<file path="src/rtl/fetch_stage.sv">
// IF stage of a 5-stage pipeline: PC register, IF/ID pipeline register, a
// RUN/STALL/REDIRECT tracking FSM and saturating stall/fetch statistics.
module fetch_stage (
  input  logic        Clk,
  input  logic        Reset,
  input  logic        PCWrite,
  input  logic        IFIDWrite,
  input  logic        PCSrc,
  input  logic [31:0] BranchTarget,
  input  logic        Flush,
  output logic [31:0] IMemAddr,
  input  logic [31:0] IMemData,
  output logic [31:0] PCF,
  output logic [31:0] InstructionD,
  output logic [31:0] PCPlus4D,
  output logic        ValidD,
  output logic [1:0]  FetchState,
  output logic [15:0] StallCount,
  output logic [15:0] FetchCount,
  output logic        StallTimeout
);

  typedef enum logic [1:0] {
    ST_RUN      = 2'b00,
    ST_STALL    = 2'b01,
    ST_REDIRECT = 2'b10
  } fetch_state_t;

  function automatic logic [15:0] sat_inc16(input logic [15:0] v);
    return (v == 16'hFFFF) ? v : v + 16'd1;
  endfunction

  function automatic logic [3:0] sat_inc4(input logic [3:0] v);
    return (v == 4'hF) ? v : v + 4'd1;
  endfunction

  fetch_state_t r_state;
  fetch_state_t w_state_next;
  logic [31:0]  r_pc;
  logic [31:0]  r_instr;
  logic [31:0]  r_pc_plus4;
  logic         r_valid;
  logic [15:0]  r_stall_cnt;
  logic [15:0]  r_fetch_cnt;
  logic [3:0]   r_consec;
  logic         r_timeout;

  logic [31:0]  w_pc_plus4;
  logic [31:0]  w_target;
  logic         w_stall;
  logic         w_squash;
  logic         w_load;
  logic [3:0]   w_consec_next;
  logic         w_unused_tgt;

  assign w_pc_plus4    = r_pc + 32'd4;
  assign w_target      = {BranchTarget[31:2], 2'b00};
  assign w_unused_tgt  = ^BranchTarget[1:0];
  assign w_stall       = ~PCWrite & ~PCSrc;
  // A redirect always squashes IF/ID, with or without Flush.
  assign w_squash      = Flush | PCSrc;
  assign w_load        = ~w_squash & IFIDWrite;
  assign w_consec_next = w_stall ? sat_inc4(r_consec) : 4'd0;

  // Next-state logic for the fetch tracking FSM.
  always_comb begin
    w_state_next = ST_RUN;
    case (r_state)
      ST_RUN, ST_REDIRECT: begin
        if (PCSrc)        w_state_next = ST_REDIRECT;
        else if (w_stall) w_state_next = ST_STALL;
        else              w_state_next = ST_RUN;
      end
      ST_STALL: begin
        if (PCSrc)        w_state_next = ST_REDIRECT;
        else if (PCWrite) w_state_next = ST_RUN;
        else              w_state_next = ST_STALL;
      end
      default: w_state_next = ST_RUN;
    endcase
  end

  // FSM state register.
  always_ff @(posedge Clk) begin
    if (Reset) r_state <= ST_RUN;
    else       r_state <= w_state_next;
  end

  // PC, IF/ID register and statistics counters.
  always_ff @(posedge Clk) begin
    if (Reset) begin
      r_pc        <= 32'd0;
      r_instr     <= 32'd0;
      r_pc_plus4  <= 32'd0;
      r_valid     <= 1'b0;
      r_stall_cnt <= 16'd0;
      r_fetch_cnt <= 16'd0;
      r_consec    <= 4'd0;
      r_timeout   <= 1'b0;
    end else begin
      if (PCSrc)        r_pc <= w_target;
      else if (PCWrite) r_pc <= w_pc_plus4;
      else              r_pc <= r_pc;

      if (w_squash) begin
        r_instr    <= 32'd0;
        r_pc_plus4 <= 32'd0;
        r_valid    <= 1'b0;
      end else if (IFIDWrite) begin
        r_instr    <= IMemData;
        r_pc_plus4 <= w_pc_plus4;
        r_valid    <= 1'b1;
      end else begin
        r_instr    <= r_instr;
        r_pc_plus4 <= r_pc_plus4;
        r_valid    <= r_valid;
      end

      r_stall_cnt <= w_stall ? sat_inc16(r_stall_cnt) : r_stall_cnt;
      r_fetch_cnt <= w_load ? sat_inc16(r_fetch_cnt) : r_fetch_cnt;
      r_consec    <= w_consec_next;
      // Sticky until reset once a run of 15 stalls has been seen.
      r_timeout   <= r_timeout | (w_consec_next == 4'd15);
    end
  end

  assign IMemAddr     = r_pc;
  assign PCF          = r_pc;
  assign InstructionD = r_instr;
  assign PCPlus4D     = r_pc_plus4;
  assign ValidD       = r_valid;
  assign FetchState   = r_state;
  assign StallCount   = r_stall_cnt;
  assign FetchCount   = r_fetch_cnt;
  assign StallTimeout = r_timeout;

endmodule
</file>
<file path="config.mk">
export PLATFORM = ihp-sg13g2
export DESIGN_NAME = fetch_stage
export DESIGN_NICKNAME = d
export VERILOG_FILES = /design/src/rtl/fetch_stage.sv
export SDC_FILE = /design/constraint.sdc
export NUM_CORES = 1
export LEC_CHECK = 0
export ABC_AREA = 1
export ABC_CLOCK_PERIOD_IN_PS = 2800
export BUFFER_PORTS_ARGS = -buffer_cell sg13g2_buf_2
export CELL_PAD_IN_SITES_DETAIL_PLACEMENT = 1
export CELL_PAD_IN_SITES_GLOBAL_PLACEMENT = 1
export CORE_MARGIN = 20
export CORE_UTILIZATION = 35
export DETAILED_ROUTE_END_ITERATION = 16
export PLACE_DENSITY = 0.71
export SYNTH_ARGS = -nofsm -noshare
export SYNTH_HDL_FRONTEND = slang
export SYNTH_SLANG_ARGS = --single-unit
</file>
<file path="constraint.sdc">
create_clock -name Clk -period 2.8 [get_ports Clk]
set_clock_uncertainty 0.15 [all_clocks]
set_input_delay 0.28 -clock Clk [delete_from_list [all_inputs] [get_ports Clk]]
set_output_delay 0.28 -clock Clk [all_outputs]
set_load 0.1 [all_outputs]
</file>
<file path="ihp-sg13g2_excerpts/config.mk">
# Some lines of ihp-sg13g2/config.mk
# A value set with ?= is a default, which the design's own settings replace.
export DONT_USE_CELLS += \
sg13g2_lgcp_1 \
sg13g2_sighold \
sg13g2_slgcp_1 \
sg13g2_dfrbp_2
export MIN_ROUTING_LAYER    ?= Metal2
export MAX_ROUTING_LAYER    ?= Metal5
</file>
<file path="ihp-sg13g2_excerpts/tech.lef">
# Some lines of ihp-sg13g2/lef/sg13g2_tech.lef
LAYER Metal2
  TYPE ROUTING ;
  DIRECTION VERTICAL ;
  PITCH 0.48 ;
  WIDTH 0.20 ;
END Metal2
LAYER Metal3
  TYPE ROUTING ;
  DIRECTION HORIZONTAL ;
  PITCH 0.42 ;
  WIDTH 0.20 ;
END Metal3
LAYER Metal4
  TYPE ROUTING ;
  DIRECTION VERTICAL ;
  PITCH 0.48 ;
  WIDTH 0.20 ;
END Metal4
LAYER Metal5
  TYPE ROUTING ;
  DIRECTION HORIZONTAL ;
  PITCH 0.42 ;
  WIDTH 0.20 ;
END Metal5
# Some lines of ihp-sg13g2/lef/sg13g2_stdcell.lef
SITE CoreSite
  CLASS CORE ;
  SIZE 0.48 BY 3.78 ;
END CoreSite
</file>
<file path="ihp-sg13g2_excerpts/setRC.tcl">
# Some lines of ihp-sg13g2/setRC.tcl
# Resistance in kohm and capacitance in pF, per um of wire. Final timing uses extracted values instead.
set_layer_rc -layer Metal2 -resistance 2.53519E-03 -capacitance 1.69121E-04
set_layer_rc -layer Metal3 -resistance 1.54329E-03 -capacitance 1.82832E-04
set_layer_rc -layer Metal4 -resistance 6.31424E-04 -capacitance 1.66454E-04
set_layer_rc -layer Metal5 -resistance 6.84051E-04 -capacitance 8.57431E-05
set_wire_rc -signal -resistance 2.07259E-03 -capacitance 1.73072E-04
set_wire_rc -clock -resistance 2.48603E-03 -capacitance 1.44812E-04
</file>
<file path="ihp-sg13g2_excerpts/cells.lib">
/* An excerpt, not the whole library; the values are those that the flow read. Cells: for some kinds
   of gate, the type with the most total area after synthesis of the first run. Some cells of the
   worst setup path after layout of the first run are included. Some of that path's arcs have their
   delay table, in full. Further tables are examples, with their first few index points only.
   Everything else is left out. */
/* ihp-sg13g2/lib/sg13g2_stdcell_typ_1p20V_25C.lib */
library (sg13g2_stdcell_typ_1p20V_25C) {
  delay_model : table_lookup;
  capacitive_load_unit (1,pf);
  leakage_power_unit : "1pW";
  time_unit : "1ns";
  voltage_unit : "1V";
  nom_temperature : 25;
  nom_voltage : 1.2;
  operating_conditions (sg13g2_stdcell_typ_1p20V_25C) {
    process : 1;
    temperature : 25;
    voltage : 1.2;
  }
  power_lut_template (POWER_7x7ds1) {
    variable_1 : input_transition_time;
    variable_2 : total_output_net_capacitance;
  }
  lu_table_template (TIMING_DELAY_7x7ds1) {
    variable_1 : input_net_transition;
    variable_2 : total_output_net_capacitance;
  }
  power_lut_template (passive_POWER_7x1ds1) {
    variable_1 : input_transition_time;
  }
  cell (sg13g2_a21oi_1) {
    area : 9.072;
    cell_leakage_power : 114.477;
    pin (Y) {
      direction : "output";
      function : "!((A1*A2)+B1)";
      internal_power () {
        related_pin : "B1";
        rise_power (POWER_7x7ds1) {
          index_1 ("0.0186, 0.0966, 0.174");
          index_2 ("0.001, 0.0234");
          values ( \
            "0.00220478, 0.00264468", \
            "0.00214634, 0.00240001", \
            "0.00229774, 0.00232475" \
          );
        }
      }
    }
    pin (A1) {
      direction : "input";
      capacitance : 0.00301392;
      rise_capacitance : 0.00298592;
      fall_capacitance : 0.00304192;
    }
    pin (A2) {
      direction : "input";
      capacitance : 0.00304949;
      rise_capacitance : 0.00309582;
      fall_capacitance : 0.00300316;
    }
    pin (B1) {
      direction : "input";
      capacitance : 0.00287829;
      rise_capacitance : 0.0029488;
      fall_capacitance : 0.00280779;
    }
  }
  cell (sg13g2_buf_1) {
    area : 7.2576;
    cell_leakage_power : 110.317;
    pin (X) {
      direction : "output";
      function : "A";
    }
    pin (A) {
      direction : "input";
      capacitance : 0.00226339;
      rise_capacitance : 0.00229273;
      fall_capacitance : 0.00223405;
    }
  }
  cell (sg13g2_buf_2) {
    area : 9.072;
    pin (X) {
      direction : "output";
      function : "A";
      timing () {
        related_pin : "A";
        timing_sense : positive_unate;
        timing_type : combinational;
        cell_fall (TIMING_DELAY_7x7ds1) {
          index_1 ("0.0186, 0.0966, 0.174, 0.3294, 0.6408, 1.263, 2.5074");
          index_2 ("0.001, 0.0468, 0.078, 0.1296, 0.216, 0.36, 0.6");
          values ( \
            "0.0610477, 0.122568, 0.157706, 0.215185, 0.311077, 0.470558, 0.736255", \
            "0.0973287, 0.160149, 0.195372, 0.252816, 0.348678, 0.508213, 0.773823", \
            "0.121182, 0.185907, 0.221283, 0.278717, 0.374545, 0.533945, 0.799671", \
            "0.154834, 0.224317, 0.259635, 0.317004, 0.4127, 0.572011, 0.837483", \
            "0.200369, 0.278554, 0.314848, 0.371552, 0.466412, 0.625818, 0.890958", \
            "0.25536, 0.348347, 0.386094, 0.442896, 0.537948, 0.696205, 0.961124", \
            "0.323575, 0.436744, 0.478766, 0.539276, 0.635419, 0.794093, 1.05872" \
          );
        }
      }
    }
    pin (A) {
      direction : "input";
      capacitance : 0.00261926;
      rise_capacitance : 0.002663;
      fall_capacitance : 0.00257552;
    }
  }
  cell (sg13g2_dfrbpq_1) {
    area : 48.9888;
    cell_leakage_power : 510.516;
    pin (Q) {
      direction : "output";
      function : "IQ";
    }
    pin (CLK) {
      direction : "input";
      capacitance : 0.00276968;
      rise_capacitance : 0.00296935;
      fall_capacitance : 0.00253673;
      internal_power () {
        rise_power (passive_POWER_7x1ds1) {
          index_1 ("0.0186, 0.0966, 0.174");
          values ( \
            "0.0110468, 0.0106605, 0.0106869" \
          );
        }
      }
    }
    pin (D) {
      direction : "input";
      capacitance : 0.00141962;
      rise_capacitance : 0.00140953;
      fall_capacitance : 0.00142972;
    }
    pin (RESET_B) {
      direction : "input";
      capacitance : 0.00508666;
      rise_capacitance : 0.00509659;
      fall_capacitance : 0.00507838;
    }
    ff (IQ,IQN) {
      clear : "RESET_B'";
      clocked_on : "CLK";
      next_state : "D";
    }
  }
  cell (sg13g2_dfrbpq_2) {
    area : 50.8032;
    pin (Q) {
      direction : "output";
      function : "IQ";
      timing () {
        related_pin : "CLK";
        timing_sense : non_unate;
        timing_type : rising_edge;
        cell_rise (TIMING_DELAY_7x7ds1) {
          index_1 ("0.0186, 0.0966, 0.174, 0.3294, 0.6408, 1.263, 2.5074");
          index_2 ("0.001, 0.0468, 0.078, 0.1296, 0.216, 0.36, 0.6");
          values ( \
            "0.167479, 0.239245, 0.282804, 0.354412, 0.474129, 0.673521, 1.006", \
            "0.205028, 0.276785, 0.320311, 0.392013, 0.511729, 0.711206, 1.04357", \
            "0.230715, 0.302456, 0.345941, 0.417511, 0.537241, 0.736556, 1.0695", \
            "0.269105, 0.340814, 0.384362, 0.455974, 0.575667, 0.774967, 1.10725", \
            "0.3243, 0.396061, 0.439583, 0.511148, 0.630938, 0.830225, 1.16242", \
            "0.400433, 0.47233, 0.515871, 0.587529, 0.707205, 0.906748, 1.23883", \
            "0.502744, 0.575123, 0.618683, 0.690349, 0.810033, 1.00941, 1.34157" \
          );
        }
      }
    }
    pin (CLK) {
      direction : "input";
      capacitance : 0.00277906;
      rise_capacitance : 0.00297907;
      fall_capacitance : 0.00254571;
    }
    pin (D) {
      direction : "input";
      capacitance : 0.00142328;
      rise_capacitance : 0.00141333;
      fall_capacitance : 0.00143324;
    }
    pin (RESET_B) {
      direction : "input";
      capacitance : 0.00513072;
      rise_capacitance : 0.00514108;
      fall_capacitance : 0.00512209;
    }
    ff (IQ,IQN) {
      clear : "RESET_B'";
      clocked_on : "CLK";
      next_state : "D";
    }
  }
  cell (sg13g2_nand2_1) {
    area : 7.2576;
    cell_leakage_power : 81.2456;
    pin (Y) {
      direction : "output";
      function : "!(A*B)";
    }
    pin (A) {
      direction : "input";
      capacitance : 0.00288593;
      rise_capacitance : 0.00292764;
      fall_capacitance : 0.00284422;
    }
    pin (B) {
      direction : "input";
      capacitance : 0.00297812;
      rise_capacitance : 0.00309603;
      fall_capacitance : 0.0028602;
    }
  }
  cell (sg13g2_nand4_1) {
    area : 10.8864;
    pin (Y) {
      direction : "output";
      function : "!(A*B*C*D)";
      timing () {
        related_pin : "C";
        timing_sense : negative_unate;
        timing_type : combinational;
        cell_fall (TIMING_DELAY_7x7ds1) {
          index_1 ("0.0186, 0.0966, 0.174, 0.3294, 0.6408, 1.263, 2.5074");
          index_2 ("0.001, 0.0234, 0.039, 0.0648, 0.108, 0.18, 0.3");
          values ( \
            "0.0791897, 0.257114, 0.379621, 0.581898, 0.920276, 1.48483, 2.42468", \
            "0.10484, 0.287102, 0.410026, 0.612881, 0.951772, 1.51633, 2.45636", \
            "0.122763, 0.31317, 0.436788, 0.639716, 0.978718, 1.5433, 2.48382", \
            "0.149237, 0.359991, 0.487556, 0.692292, 1.03187, 1.59691, 2.53813", \
            "0.184844, 0.43981, 0.57861, 0.793643, 1.13878, 1.70466, 2.64554", \
            "0.231357, 0.56474, 0.728882, 0.968928, 1.3381, 1.91894, 2.86522", \
            "0.305536, 0.750595, 0.96008, 1.24848, 1.67121, 2.30329, 3.28792" \
          );
        }
      }
    }
    pin (A) {
      direction : "input";
      capacitance : 0.00287103;
      rise_capacitance : 0.00290247;
      fall_capacitance : 0.00283958;
    }
    pin (B) {
      direction : "input";
      capacitance : 0.00301034;
      rise_capacitance : 0.00310698;
      fall_capacitance : 0.00291369;
    }
    pin (C) {
      direction : "input";
      capacitance : 0.00302907;
      rise_capacitance : 0.00313842;
      fall_capacitance : 0.00291972;
    }
    pin (D) {
      direction : "input";
      capacitance : 0.00299934;
      rise_capacitance : 0.00312127;
      fall_capacitance : 0.00287742;
    }
  }
}
</file>
Word level (Yosys, flattened, before mapping)
Cells that the tools add are included.
{"block": "word_totals", "in_bits": 70, "word_cells": 45, "output_inout_bits": 164, "ff_bits": 136}
{"block": "op_classes", "mux": 9, "eq_ne": 6, "reduce_logical": 7, "n_bitwise": 9, "n_addsub": 4}
{"cell": "$mux W32", "n": 2}
{"cell": "$add A16 B1 Y16 const B", "n": 2}
{"cell": "$add A32 B3 Y32 const B", "n": 1}
{"cell": "$eq A16 B16 Y1 const B", "n": 2}
{"cell": "$eq A4 B4 Y1 const B", "n": 2}
{"cell": "$mux W4", "n": 2}
{"cell": "$reduce_or A2 Y1", "n": 3}
{"cell": "$not A1 Y1", "n": 5}
{"cell": "$add A4 B1 Y4 const B", "n": 1}
{"cell": "$mux W2", "n": 2}
{"cell": "$pmux W2 S2", "n": 1}
{"cell": "$reduce_and A2 Y1", "n": 2}
{"cell": "$and A1 B1 Y1", "n": 2}
{"cell": "$eq A2 B1 Y1 const B", "n": 1}
{"cell": "$eq A2 B2 Y1 const B", "n": 1}
{"cell": "$logic_not A2 Y1", "n": 1}
{"cell": "$mux W1", "n": 2}
{"cell": "$or A1 B1 Y1", "n": 2}
{"cell": "$reduce_bool A2 Y1", "n": 1}

Logic depth before layout (Yosys ltp)
Gate-level depths: netlist of the first run.
{"block": "depth", "depth_word": 5, "mapped_depth": 20, "depth_no_buf": 20}

Least setup slack after synthesis of the first run
Ideal clock, no wire load.
{"block": "synth_timing", "kind": "reg2reg", "startpoint": "register r_pc[2] (netlist: IMemAddr[2])", "endpoint": "register r_pc[30] (netlist: IMemAddr[30])", "t_required_ns": 2.530, "period_less_slack_ns": 2.865, "arrival_time_ns": 2.596, "path_stages_with_launch": 16, "slack_ns": -0.065, "path_buffers": 0, "setup_time_ns": 0.120, "cell_sequence": "dfrbpq_1 > nand2_2 > nor3_2 > nand4_1 > nor3_2 > nand4_1 > nor3_2 > nand4_1 > nor3_2 > nand4_1 > nor3_2 > nand3_1 > nand2b_1 > nand2_2 > nand2_2 > nand2_2"}
{"block": "synth_between", "elab_chain_cells": 3}
{"element": "start, declared", "line": "39", "source": "logic [31:0] r_pc;"}
{"element": "start signal, assigned", "line": "101", "source": "if (PCSrc) r_pc <= w_target;"}
{"element": "start signal, assigned", "line": "102", "source": "else if (PCWrite) r_pc <= w_pc_plus4;"}
{"element": "start signal, assigned", "line": "103", "source": "else r_pc <= r_pc;"}
{"element": "$add A32 B3 Y32", "line": "56", "source": "assign w_pc_plus4 = r_pc + 32'd4;"}
{"element": "$mux W32", "line": "102"}
{"element": "$mux W32", "line": "101"}
Every way passes these cells. The select of a mux whose other input is x is not followed.
A chain may end at the register's enable or synchronous reset.

Worst setup path in the final report of the first run
Ends and elaborated chain as after synthesis.

Use of the excerpt's cells after synthesis of the first run
{"lib_cell": "dfrbpq_1", "n": 132, "total_area_um2": 6466.5}
{"lib_cell": "a21oi_1", "n": 105, "total_area_um2": 952.6}
{"lib_cell": "nand2_1", "n": 119, "total_area_um2": 863.7}
{"lib_cell": "buf_1", "n": 72, "total_area_um2": 522.5}
{"lib_cell": "nand4_1", "n": 5, "total_area_um2": 54.4}
{"lib_cell": "types not in the excerpt (23)", "n": 302, "total_area_um2": 2671.6}
{"lib_cell": "total", "n": 735, "total_area_um2": 11531.3}

Worst setup path after layout of the first run, arc by arc
Loads are pin plus wire capacitance. Wire resistance can move a delay away from a plain table lookup.
{"block": "layout_launch", "kind": "reg2reg", "launch_clock_arrival_ns": 0.3598}
{"lib_cell": "dfrbpq_2", "arc": "CLK to Q", "edges": "rise to rise", "wire_delay_in_ns": 0.0000, "input_transition_ns": 0.0228, "fanout": 6, "load_cap_pF": 0.0337, "arc_delay_ns": 0.2205, "out_arrival_ns": 0.5804}
{"lib_cell": "nand2_2", "arc": "B to Y", "edges": "rise to fall", "wire_delay_in_ns": 0.0003, "input_transition_ns": 0.0790, "fanout": 2, "load_cap_pF": 0.0119, "arc_delay_ns": 0.0780, "out_arrival_ns": 0.6586}
{"lib_cell": "nor3_2", "arc": "B to Y", "edges": "fall to rise", "wire_delay_in_ns": 0.0002, "input_transition_ns": 0.0523, "fanout": 4, "load_cap_pF": 0.0169, "arc_delay_ns": 0.1468, "out_arrival_ns": 0.8057}
{"lib_cell": "nand4_1", "arc": "A to Y", "edges": "rise to fall", "wire_delay_in_ns": 0.0002, "input_transition_ns": 0.1373, "fanout": 2, "load_cap_pF": 0.0114, "arc_delay_ns": 0.1834, "out_arrival_ns": 0.9893}
{"lib_cell": "nor3_2", "arc": "B to Y", "edges": "fall to rise", "wire_delay_in_ns": 0.0001, "input_transition_ns": 0.1666, "fanout": 3, "load_cap_pF": 0.0133, "arc_delay_ns": 0.1613, "out_arrival_ns": 1.1507}
{"lib_cell": "nand4_1", "arc": "C to Y", "edges": "rise to fall", "wire_delay_in_ns": 0.0001, "input_transition_ns": 0.1271, "fanout": 1, "load_cap_pF": 0.0032, "arc_delay_ns": 0.1297, "out_arrival_ns": 1.2805}
{"lib_cell": "buf_2", "arc": "A to X", "edges": "fall to fall", "wire_delay_in_ns": 0.0000, "input_transition_ns": 0.0820, "fanout": 2, "load_cap_pF": 0.0178, "arc_delay_ns": 0.1134, "out_arrival_ns": 1.3939}
{"lib_cell": "nor3_2", "arc": "B to Y", "edges": "fall to rise", "wire_delay_in_ns": 0.0004, "input_transition_ns": 0.0406, "fanout": 4, "load_cap_pF": 0.0166, "arc_delay_ns": 0.1415, "out_arrival_ns": 1.5358}
{"lib_cell": "nand4_1", "arc": "A to Y", "edges": "rise to fall", "wire_delay_in_ns": 0.0003, "input_transition_ns": 0.1358, "fanout": 1, "load_cap_pF": 0.0047, "arc_delay_ns": 0.1249, "out_arrival_ns": 1.6610}
{"lib_cell": "buf_2", "arc": "A to X", "edges": "fall to fall", "wire_delay_in_ns": 0.0000, "input_transition_ns": 0.1034, "fanout": 2, "load_cap_pF": 0.0147, "arc_delay_ns": 0.1182, "out_arrival_ns": 1.7792}
{"lib_cell": "nor3_2", "arc": "B to Y", "edges": "fall to rise", "wire_delay_in_ns": 0.0002, "input_transition_ns": 0.0367, "fanout": 4, "load_cap_pF": 0.0136, "arc_delay_ns": 0.1271, "out_arrival_ns": 1.9065}
{"lib_cell": "nand4_1", "arc": "A to Y", "edges": "rise to fall", "wire_delay_in_ns": 0.0002, "input_transition_ns": 0.1188, "fanout": 2, "load_cap_pF": 0.0120, "arc_delay_ns": 0.1816, "out_arrival_ns": 2.0882}
{"lib_cell": "nor3_2", "arc": "A to Y", "edges": "fall to rise", "wire_delay_in_ns": 0.0002, "input_transition_ns": 0.1691, "fanout": 4, "load_cap_pF": 0.0175, "arc_delay_ns": 0.1854, "out_arrival_ns": 2.2737}
{"lib_cell": "buf_1", "arc": "A to X", "edges": "rise to rise", "wire_delay_in_ns": 0.0003, "input_transition_ns": 0.1459, "fanout": 2, "load_cap_pF": 0.0086, "arc_delay_ns": 0.1188, "out_arrival_ns": 2.3928}
{"lib_cell": "a21oi_1", "arc": "A1 to Y", "edges": "rise to fall", "wire_delay_in_ns": 0.0001, "input_transition_ns": 0.0472, "fanout": 1, "load_cap_pF": 0.0027, "arc_delay_ns": 0.0578, "out_arrival_ns": 2.4508}
{"lib_cell": "nand2b_1", "arc": "A_N to Y", "edges": "fall to fall", "wire_delay_in_ns": 0.0000, "input_transition_ns": 0.0526, "fanout": 2, "load_cap_pF": 0.0100, "arc_delay_ns": 0.1155, "out_arrival_ns": 2.5663}
{"lib_cell": "nand2_2", "arc": "A to Y", "edges": "fall to rise", "wire_delay_in_ns": 0.0000, "input_transition_ns": 0.0744, "fanout": 1, "load_cap_pF": 0.0063, "arc_delay_ns": 0.0434, "out_arrival_ns": 2.6097}
{"lib_cell": "nand2_2", "arc": "A to Y", "edges": "rise to fall", "wire_delay_in_ns": 0.0001, "input_transition_ns": 0.0402, "fanout": 1, "load_cap_pF": 0.0063, "arc_delay_ns": 0.0457, "out_arrival_ns": 2.6555}
{"lib_cell": "nand2_2", "arc": "A to Y", "edges": "fall to rise", "wire_delay_in_ns": 0.0000, "input_transition_ns": 0.0439, "fanout": 1, "load_cap_pF": 0.0024, "arc_delay_ns": 0.0288, "out_arrival_ns": 2.6843}
{"block": "layout_capture", "arrival_time_ns": 2.6843, "t_required_ns": 2.8966, "slack_ns": 0.2122}

==> flow_metrics.py, run 1 <==
metrics = {
    "clock_tree": {
        "clkTransAtPathRegs_ns": 0.02,
        "h-tree-depth": 5,
        "cts_tree": "built",
        "cts.sinks": 132,
        "cts-root-buf": "buf_8",
        "cts_made_buffers": 49,
        "cts_resized": 0,
        "clk_latency_ns": 0.36,
        "clockBufferDepth": 3,
    },
    "place": {
        "routabilityCongestion": 0.552,
        "dpl.hpwl_mm": 23.9,
        "io_buffers": 225,
    },
    "sta": {
        "max_slew.worst_pin.slew_ns": 0.252,
        "fin_crit_sh": 0.924,
        "slew_viol_final": 0,
        "min_period_ns": 2.59,
        "fanout_violations": 1,
        "slew_headroom": 0.900,
        "fmax_mhz": 386,
        "setup_viol": 0,
        "hold_viol_final": 0,
        "fin_tns_setup_ns": 0,
    },
    "routing": {
        "drtIter0Drc": 204,
        "dr_wl_metal4_um": 278,
        "drt-metal2-wl_mm": 17.0,
        "dr_wl_metal3_mm": 13.8,
        "drc": 0,
        "firstDrtPassIters": 4,
        "routed_wl_mm": 31.0,
        "wl_per_cell_um": 26.1,
        "viasPerCell": 5.02,
        "drtAntennaViolNets": 0,
        "routed-via-count": 5961,
    },
    "run_status": {
        "violations": "max-fanout violations",
        "status": "complete, but fails checks",
    },
    "yosys": {
        "syn_avg_cell_area_um2": 15.7,
        "synth_top_cell_area_share": 0.561,
        "ys_warn_count": 1,
        "ys_types": 28,
        "synth_area_mm2": 0.0115,
        "synth_top_cell_by_area": "dfrbpq_1",
        "synth_seq_cells": 132,
        "syn_inst": 735,
        "yosys-top-cells-area": "dfrbpq_1, a21oi_1, nand2_1",
        "seq_area_frac_synth": 0.561,
        "synthFlopType": "dfrbpq_1",
        "yosys-top-cells-count": "dfrbpq_1, nand2_1, a21oi_1, buf_1, inv_1",
        "synth_most_common_cell": "dfrbpq_1",
    },
    "pwr": {
        "power_mw": 5.60,
        "p_comb_frac": 0.099,
        "switchingPower_mw": 1.14,
        "clockPowerShare": 0.429,
        "seqPwrFrac": 0.473,
        "irDropWorstVdd_mv": 3.23,
        "p_per_area_mw_per_mm2": 334,
        "power.leakage_nw": 951,
        "swShare": 0.204,
        "p_int_mw": 4.46,
    },
    "floorplan": {
        "core_area_mm2": 0.0321,
        "start_util": 0.359,
        "die_w_um": 222,
        "dieArea_mm2": 0.0491,
        "pin_count": 234,
        "fp.dieH_um": 222,
        "n_tap_cell": 0,
        "row_count": 47,
    },
    "setup_path": {
        "critPathMaxFanout": 6,
        "start_kind": "register",
        "crit_arrival_ns": 2.68,
        "crit_path_end_kind": "register",
        "critical_path_class": "reg -> reg",
        "required_ns": 2.90,
    },
    "global_routing": {
        "grt_use_total": 0.0838,
        "antenna_found_initial": 0,
        "grt-ovfl-total": 0,
        "grt_pass1_vias": 6580,
        "grt_use_metal2": 0.209,
        "busiest_layer": "Metal2",
        "grt_max_degree": 17,
        "metal3_usage": 0.135,
        "use_metal4": 0,
        "grt_pass1_wl_mm": 46.7,
    },
    "layout": {
        "area_delta_synth_final_pct": 45.5,
        "fillCellCount": 2252,
        "diodes": 0,
        "drive_above_1_share": 0.246,
        "nNetsFinal": 1254,
    },
    "job": {
        "max_cap_viol_count": 0,
    },
    "worst_hold_path": {
        "min_path_type": "in -> reg",
    },
}
through the flow:
stage / utilization / cells / instance area (µm²) / hold WS [ns] / setup slack (ns)
after floorplan: - / 871 / 12500 / 0.142 / 0.125
after global routing: 0.522 / 1188 / 16800 / 0.00407 / -0.0254
after CTS: 0.519 / 1175 / 16700 / 0.000816 / 0.0430
after global placement: 0.446 / 1069 / 14300 / 0.132 / -0.0505
after detailed placement: 0.446 / 1069 / 14300 / 0.141 / -0.234
final: 0.522 / 1188 / 16800 / 0.0121 / 0.212
repair_timing:
item / in CTS / in global routing
hold endpoints to repair: 48 / 1
pin swaps: 4 / 9
setup buffers: 5 / 12
endpoints found under the setup margin: 8 / 8
hold buffers: 46 / 1
cells by family (layout without fill, tap and decap cells):
kind of cell | count (synthesis) | in the layout | synth area share
AOI/OAI and AO/OA | 174 | 174 | 0.143
xor gates and xnor gates | 24 | 24 | 0.0302
buffers and inverters | 147 | 464 | 0.0840
DFF | 132 | 132 | 0.561
other | 2 | 138 | 0.00126
and+or+nand+nor | 256 | 256 | 0.181
state kept, by name, summed over array words and instances (netlist names), 2 cells and up:
register and count:
InstructionD 32, PCPlus4D 30, FetchState 2, FetchCount 16
r_consec 4, IMemAddr 30, StallCount 16
per-layer routing:
metal	vias to the layer above	share of wire
Metal3	43	0.44
Metal2	2666	0.55
Metal4	2	0.0090
Metal1	3250	-
Metal5	-	0
path summary, 6_finish.rpt:
path,start,to,slack (ns),depth (start not counted)
worst max-delay path,IMemAddr[2],IMemAddr[30],0.21,18
worst min-delay path,BranchTarget[3],IMemAddr[3],0.01,3
worst max register to register,IMemAddr[2],IMemAddr[30],0.21,18
worst min register to register,InstructionD[11],InstructionD[11],0.15,2
area by class of cell:
class	count	area (µm²)	area share
clock inverter	4	21.8	0.00130
timing repair buffer	337	3290	0.196
multi-input combinational	454	4080	0.243
inverter	72	394	0.0235
tie	138	1000	0.0597
sequential	132	6470	0.386
clock buffer	51	1520	0.0905
power groups by stage:
stage	Clock [mW]	Sequential (mW)	Combinational (mW)
2_1_floorplan	0	2.81	0.233
3_3_place_gp	0	2.66	0.508
3_5_place_dp	0	2.67	0.510
4_1_cts	2.44	2.65	0.551
5_1_grt	2.54	2.65	0.589
6_report	2.40	2.65	0.553
critical path: stages, from the launching register on:
cell and delay (ns):
dfrbpq_2 0.22, nand2_2 0.08, nor3_2 0.15, nand4_1 0.18
nor3_2 0.16, nand4_1 0.13, buf_2 0.11, nor3_2 0.14
nand4_1 0.12, buf_2 0.12, nor3_2 0.13, nand4_1 0.18
nor3_2 0.19, buf_1 0.12, a21oi_1 0.06, nand2b_1 0.12
nand2_2 0.04, nand2_2 0.05, nand2_2 0.03
layout by cell type (no fill, tap or decap), drive strengths merged, types with 6 or more instances in the layout:
cell type and count:
o21ai 38, nand2b 6, inv 76, tiehi 132, xor2 6, dlygate4sd3 47
a21oi 105, nor2b 18, nor3 34, and2 6, nand3 11, nand2 123
buf 341, dfrbpq 132, nor2 50, a22oi 26, xnor2 18, tielo 6
Power figures use the tool's default switching activity.
==> run 2: changes to the inputs <==
CORE_UTILIZATION = 40   (was 35)
PLACE_DENSITY = 0.8   (was 0.71)
SLEW_MARGIN = 40   (was not set)
==> run 2 against run 1 <==
  * The flow still finishes with violations (max-fanout violations)
  * Sequential power hardly changed
  * Worst hold slack improved by 0.0020 ns
  * Global-route usage is 1.4 points higher
  * Clock power barely moved
  * Combinational power is 0.9% higher
  * Final cell count down 0.51%
  * Register-to-register slack got worse by 0.16 ns
  * Power up 0.23%
  * Critical endpoint unchanged
  * Count of clock-buffer cells in the layout unchanged
  * Wire length grew 5.3%
==> flow_metrics.py, run 2 (synthesis results as in run 1) <==
metrics = {
    "worst_hold_path": {
        "min_from": "Reset",
        "hold-path-cell-count": 4,
        "min_path_type": "in -> reg",
        "worst_hold_path.endpoint": "StallCount[0]",
    },
    "global_routing": {
        "grt-ovfl-total": 0,
        "grt_pass1_vias": 6688,
        "grt_use_total": 0.0976,
        "grt_pass1_wl_mm": 49.1,
        "grt_max_degree": 17,
        "antenna_found_initial": 0,
    },
    "layout": {
        "final_cells": 1182,
        "drive_above_1_share": 0.247,
        "diodes": 0,
        "fillCellCount": 1919,
        "final_cell_mix": "buf_2, tiehi, dfrbpq_1",
        "fin_area_mm2": 0.0167,
        "final_common_cell": "buf_2",
        "area_delta_synth_final_pct": 45.1,
        "nNetsFinal": 1248,
        "largest_register_ffs": 32,
    },
    "sta": {
        "setup_viol": 0,
        "min_period_ns": 2.75,
        "fanout_violations": 1,
        "fin_tns_setup_ns": 0,
        "holdWs_ns": 0.0141,
        "fmax_mhz": 364,
        "slew_viol_final": 0,
        "slew_headroom": 0.840,
        "max_slew.worst_pin.slew_ns": 0.400,
        "hold_viol_final": 0,
        "fin_crit_sh": 0.982,
    },
    "floorplan": {
        "start_util": 0.409,
        "core_area_mm2": 0.0282,
        "pin_count": 234,
        "dieArea_mm2": 0.0440,
        "fp.dieH_um": 210,
        "n_tap_cell": 0,
        "die_w_um": 210,
        "row_count": 44,
    },
    "run_status": {
        "status": "complete, but fails checks",
        "violations": "max-fanout violations",
    },
    "setup_path": {
        "ff2ff_setup_slack_ns": 0.05,
        "r2r_end": "IMemAddr[30]",
        "critPathMaxFanout": 6,
        "critical_path_class": "reg -> reg",
        "crit_arrival_ns": 2.85,
        "reg2reg_from": "IMemAddr[2]",
        "max_stage_delay_ns": 0.21,
        "cp_common_cell": "nor3_2",
        "rr_worst_depth": 19,
        "required_ns": 2.90,
        "crit_path_end_kind": "register",
        "start_kind": "register",
        "cpMaxStageDelayCell": "dfrbpq_2",
        "crit_chain": "nand2_2, nor3_2, nand4_1, buf_2, nor3_2, nand4_1, nor3_2, nand4_1, buf_2, nor3_2, nand4_1, buf_2, nor3_2, buf_1, a21oi_1, nand2b_1, nand2_2, nand2_2, nand2_2",
    },
    "clock_tree": {
        "clockBufferDepth": 3,
        "clkTransAtPathRegs_ns": 0.02,
        "clk_latency_ns": 0.37,
        "cts_tree": "built",
        "cts_resized": 0,
        "cts-root-buf": "buf_8",
        "h-tree-depth": 5,
        "cts_made_buffers": 49,
        "cts.sinks": 132,
    },
    "routing": {
        "drc": 0,
        "firstDrtPassIters": 4,
        "drtIter0Drc": 262,
        "viasPerCell": 5.26,
        "drtAntennaViolNets": 0,
        "routed_wl_mm": 32.7,
        "routed-via-count": 6218,
        "wl_per_cell_um": 27.7,
    },
    "place": {
        "routabilityCongestion": 0.598,
        "io_buffers": 225,
        "place_inst": 1070,
        "dpl.hpwl_mm": 23.9,
        "placed_area_mm2": 0.0143,
    },
    "pwr": {
        "power.leakage_nw": 707,
        "seqPwrFrac": 0.472,
        "p_int_mw": 4.46,
        "p_comb_frac": 0.099,
        "power_mw": 5.61,
        "clockPowerShare": 0.429,
        "swShare": 0.206,
        "switchingPower_mw": 1.16,
        "irDropWorstVdd_mv": 4.67,
        "p_per_area_mw_per_mm2": 335,
    },
    "job": {
        "max_cap_viol_count": 0,
    },
}
run 2: cell types whose count changed in the layout (fill, tap and decap cells not counted):
cell / change
buf_1: -6
run 2: per-layer routing:
metal	routed length, µm	part of all wire	track usage
Metal2	18500	0.57	0.256
Metal3	13500	0.41	0.145
Metal4	664	0.020	0.00191
Metal5	0	0	0
run 2: how the worst max path moves through the flow:
| stage | start | end | slack, ns |
|---|---|---|---|
| finish | IMemAddr[2] | IMemAddr[30] | 0.05 |
| global route | IMemAddr[2] | IMemAddr[30] | -0.10 |
| CTS | IMemAddr[2] | IMemAddr[31] | 0.03 |
| detailed placement | IMemAddr[3] | IMemAddr[30] | -0.05 |
| global placement | IMemAddr[2] | IMemAddr[30] | 0.09 |
| floorplan | IMemAddr[7] | IMemAddr[30] | 0.12 |
run 2: layout make-up:
type                            count  area (µm²)  area share
Sequential cell                   132        6470       0.387
Multi-Input combinational cell    454        4080       0.244
Timing Repair Buffer              331        3240       0.194
Clock buffer                       51        1520      0.0908
Tie cell                          138        1000      0.0599
Inverter                           72         394      0.0235
Clock inverter                      4        21.8     0.00130
run 2: power by group through the flow:
stage / Sequential [mW] / Clock (mW) / Combinational [mW]
global route: 2.65 / 2.54 / 0.591
detailed placement: 2.67 / 0 / 0.508
CTS: 2.65 / 2.42 / 0.551
finish: 2.65 / 2.41 / 0.558
floorplan: 2.81 / 0 / 0.233
global placement: 2.66 / 0 / 0.504
run 2: repair_timing:
| item | 4_1_cts | 5_1_grt |
|---|---|---|
| setup endpoints to repair | 7 | 7 |
| endpoints found under the hold margin | 45 | 2 |
| hold buffers | 45 | 2 |
| pin swaps | 1 | 4 |
| cloned | 0 | 0 |
| setup buffers | 3 | 7 |
run 2: stage by stage:
| stage | setup slack (ns) | utilization |
|---|---|---|
| 6_report | 0.0504 | 0.594 |
| 5_1_grt | -0.105 | 0.594 |
| 4_1_cts | 0.0343 | 0.591 |
| 3_5_place_dp | -0.0467 | 0.509 |
| 3_3_place_gp | 0.0865 | 0.509 |
| 2_1_floorplan | 0.125 | - |
run 2: worst max-delay path, delay by kind of cell (launching register included):
kind | cells | cell delay [ns]
DFF | 1 | 0.21
AOI/OAI and AO/OA | 1 | 0.07
buffers and inverters | 4 | 0.50
and+or+nand+nor | 14 | 1.71
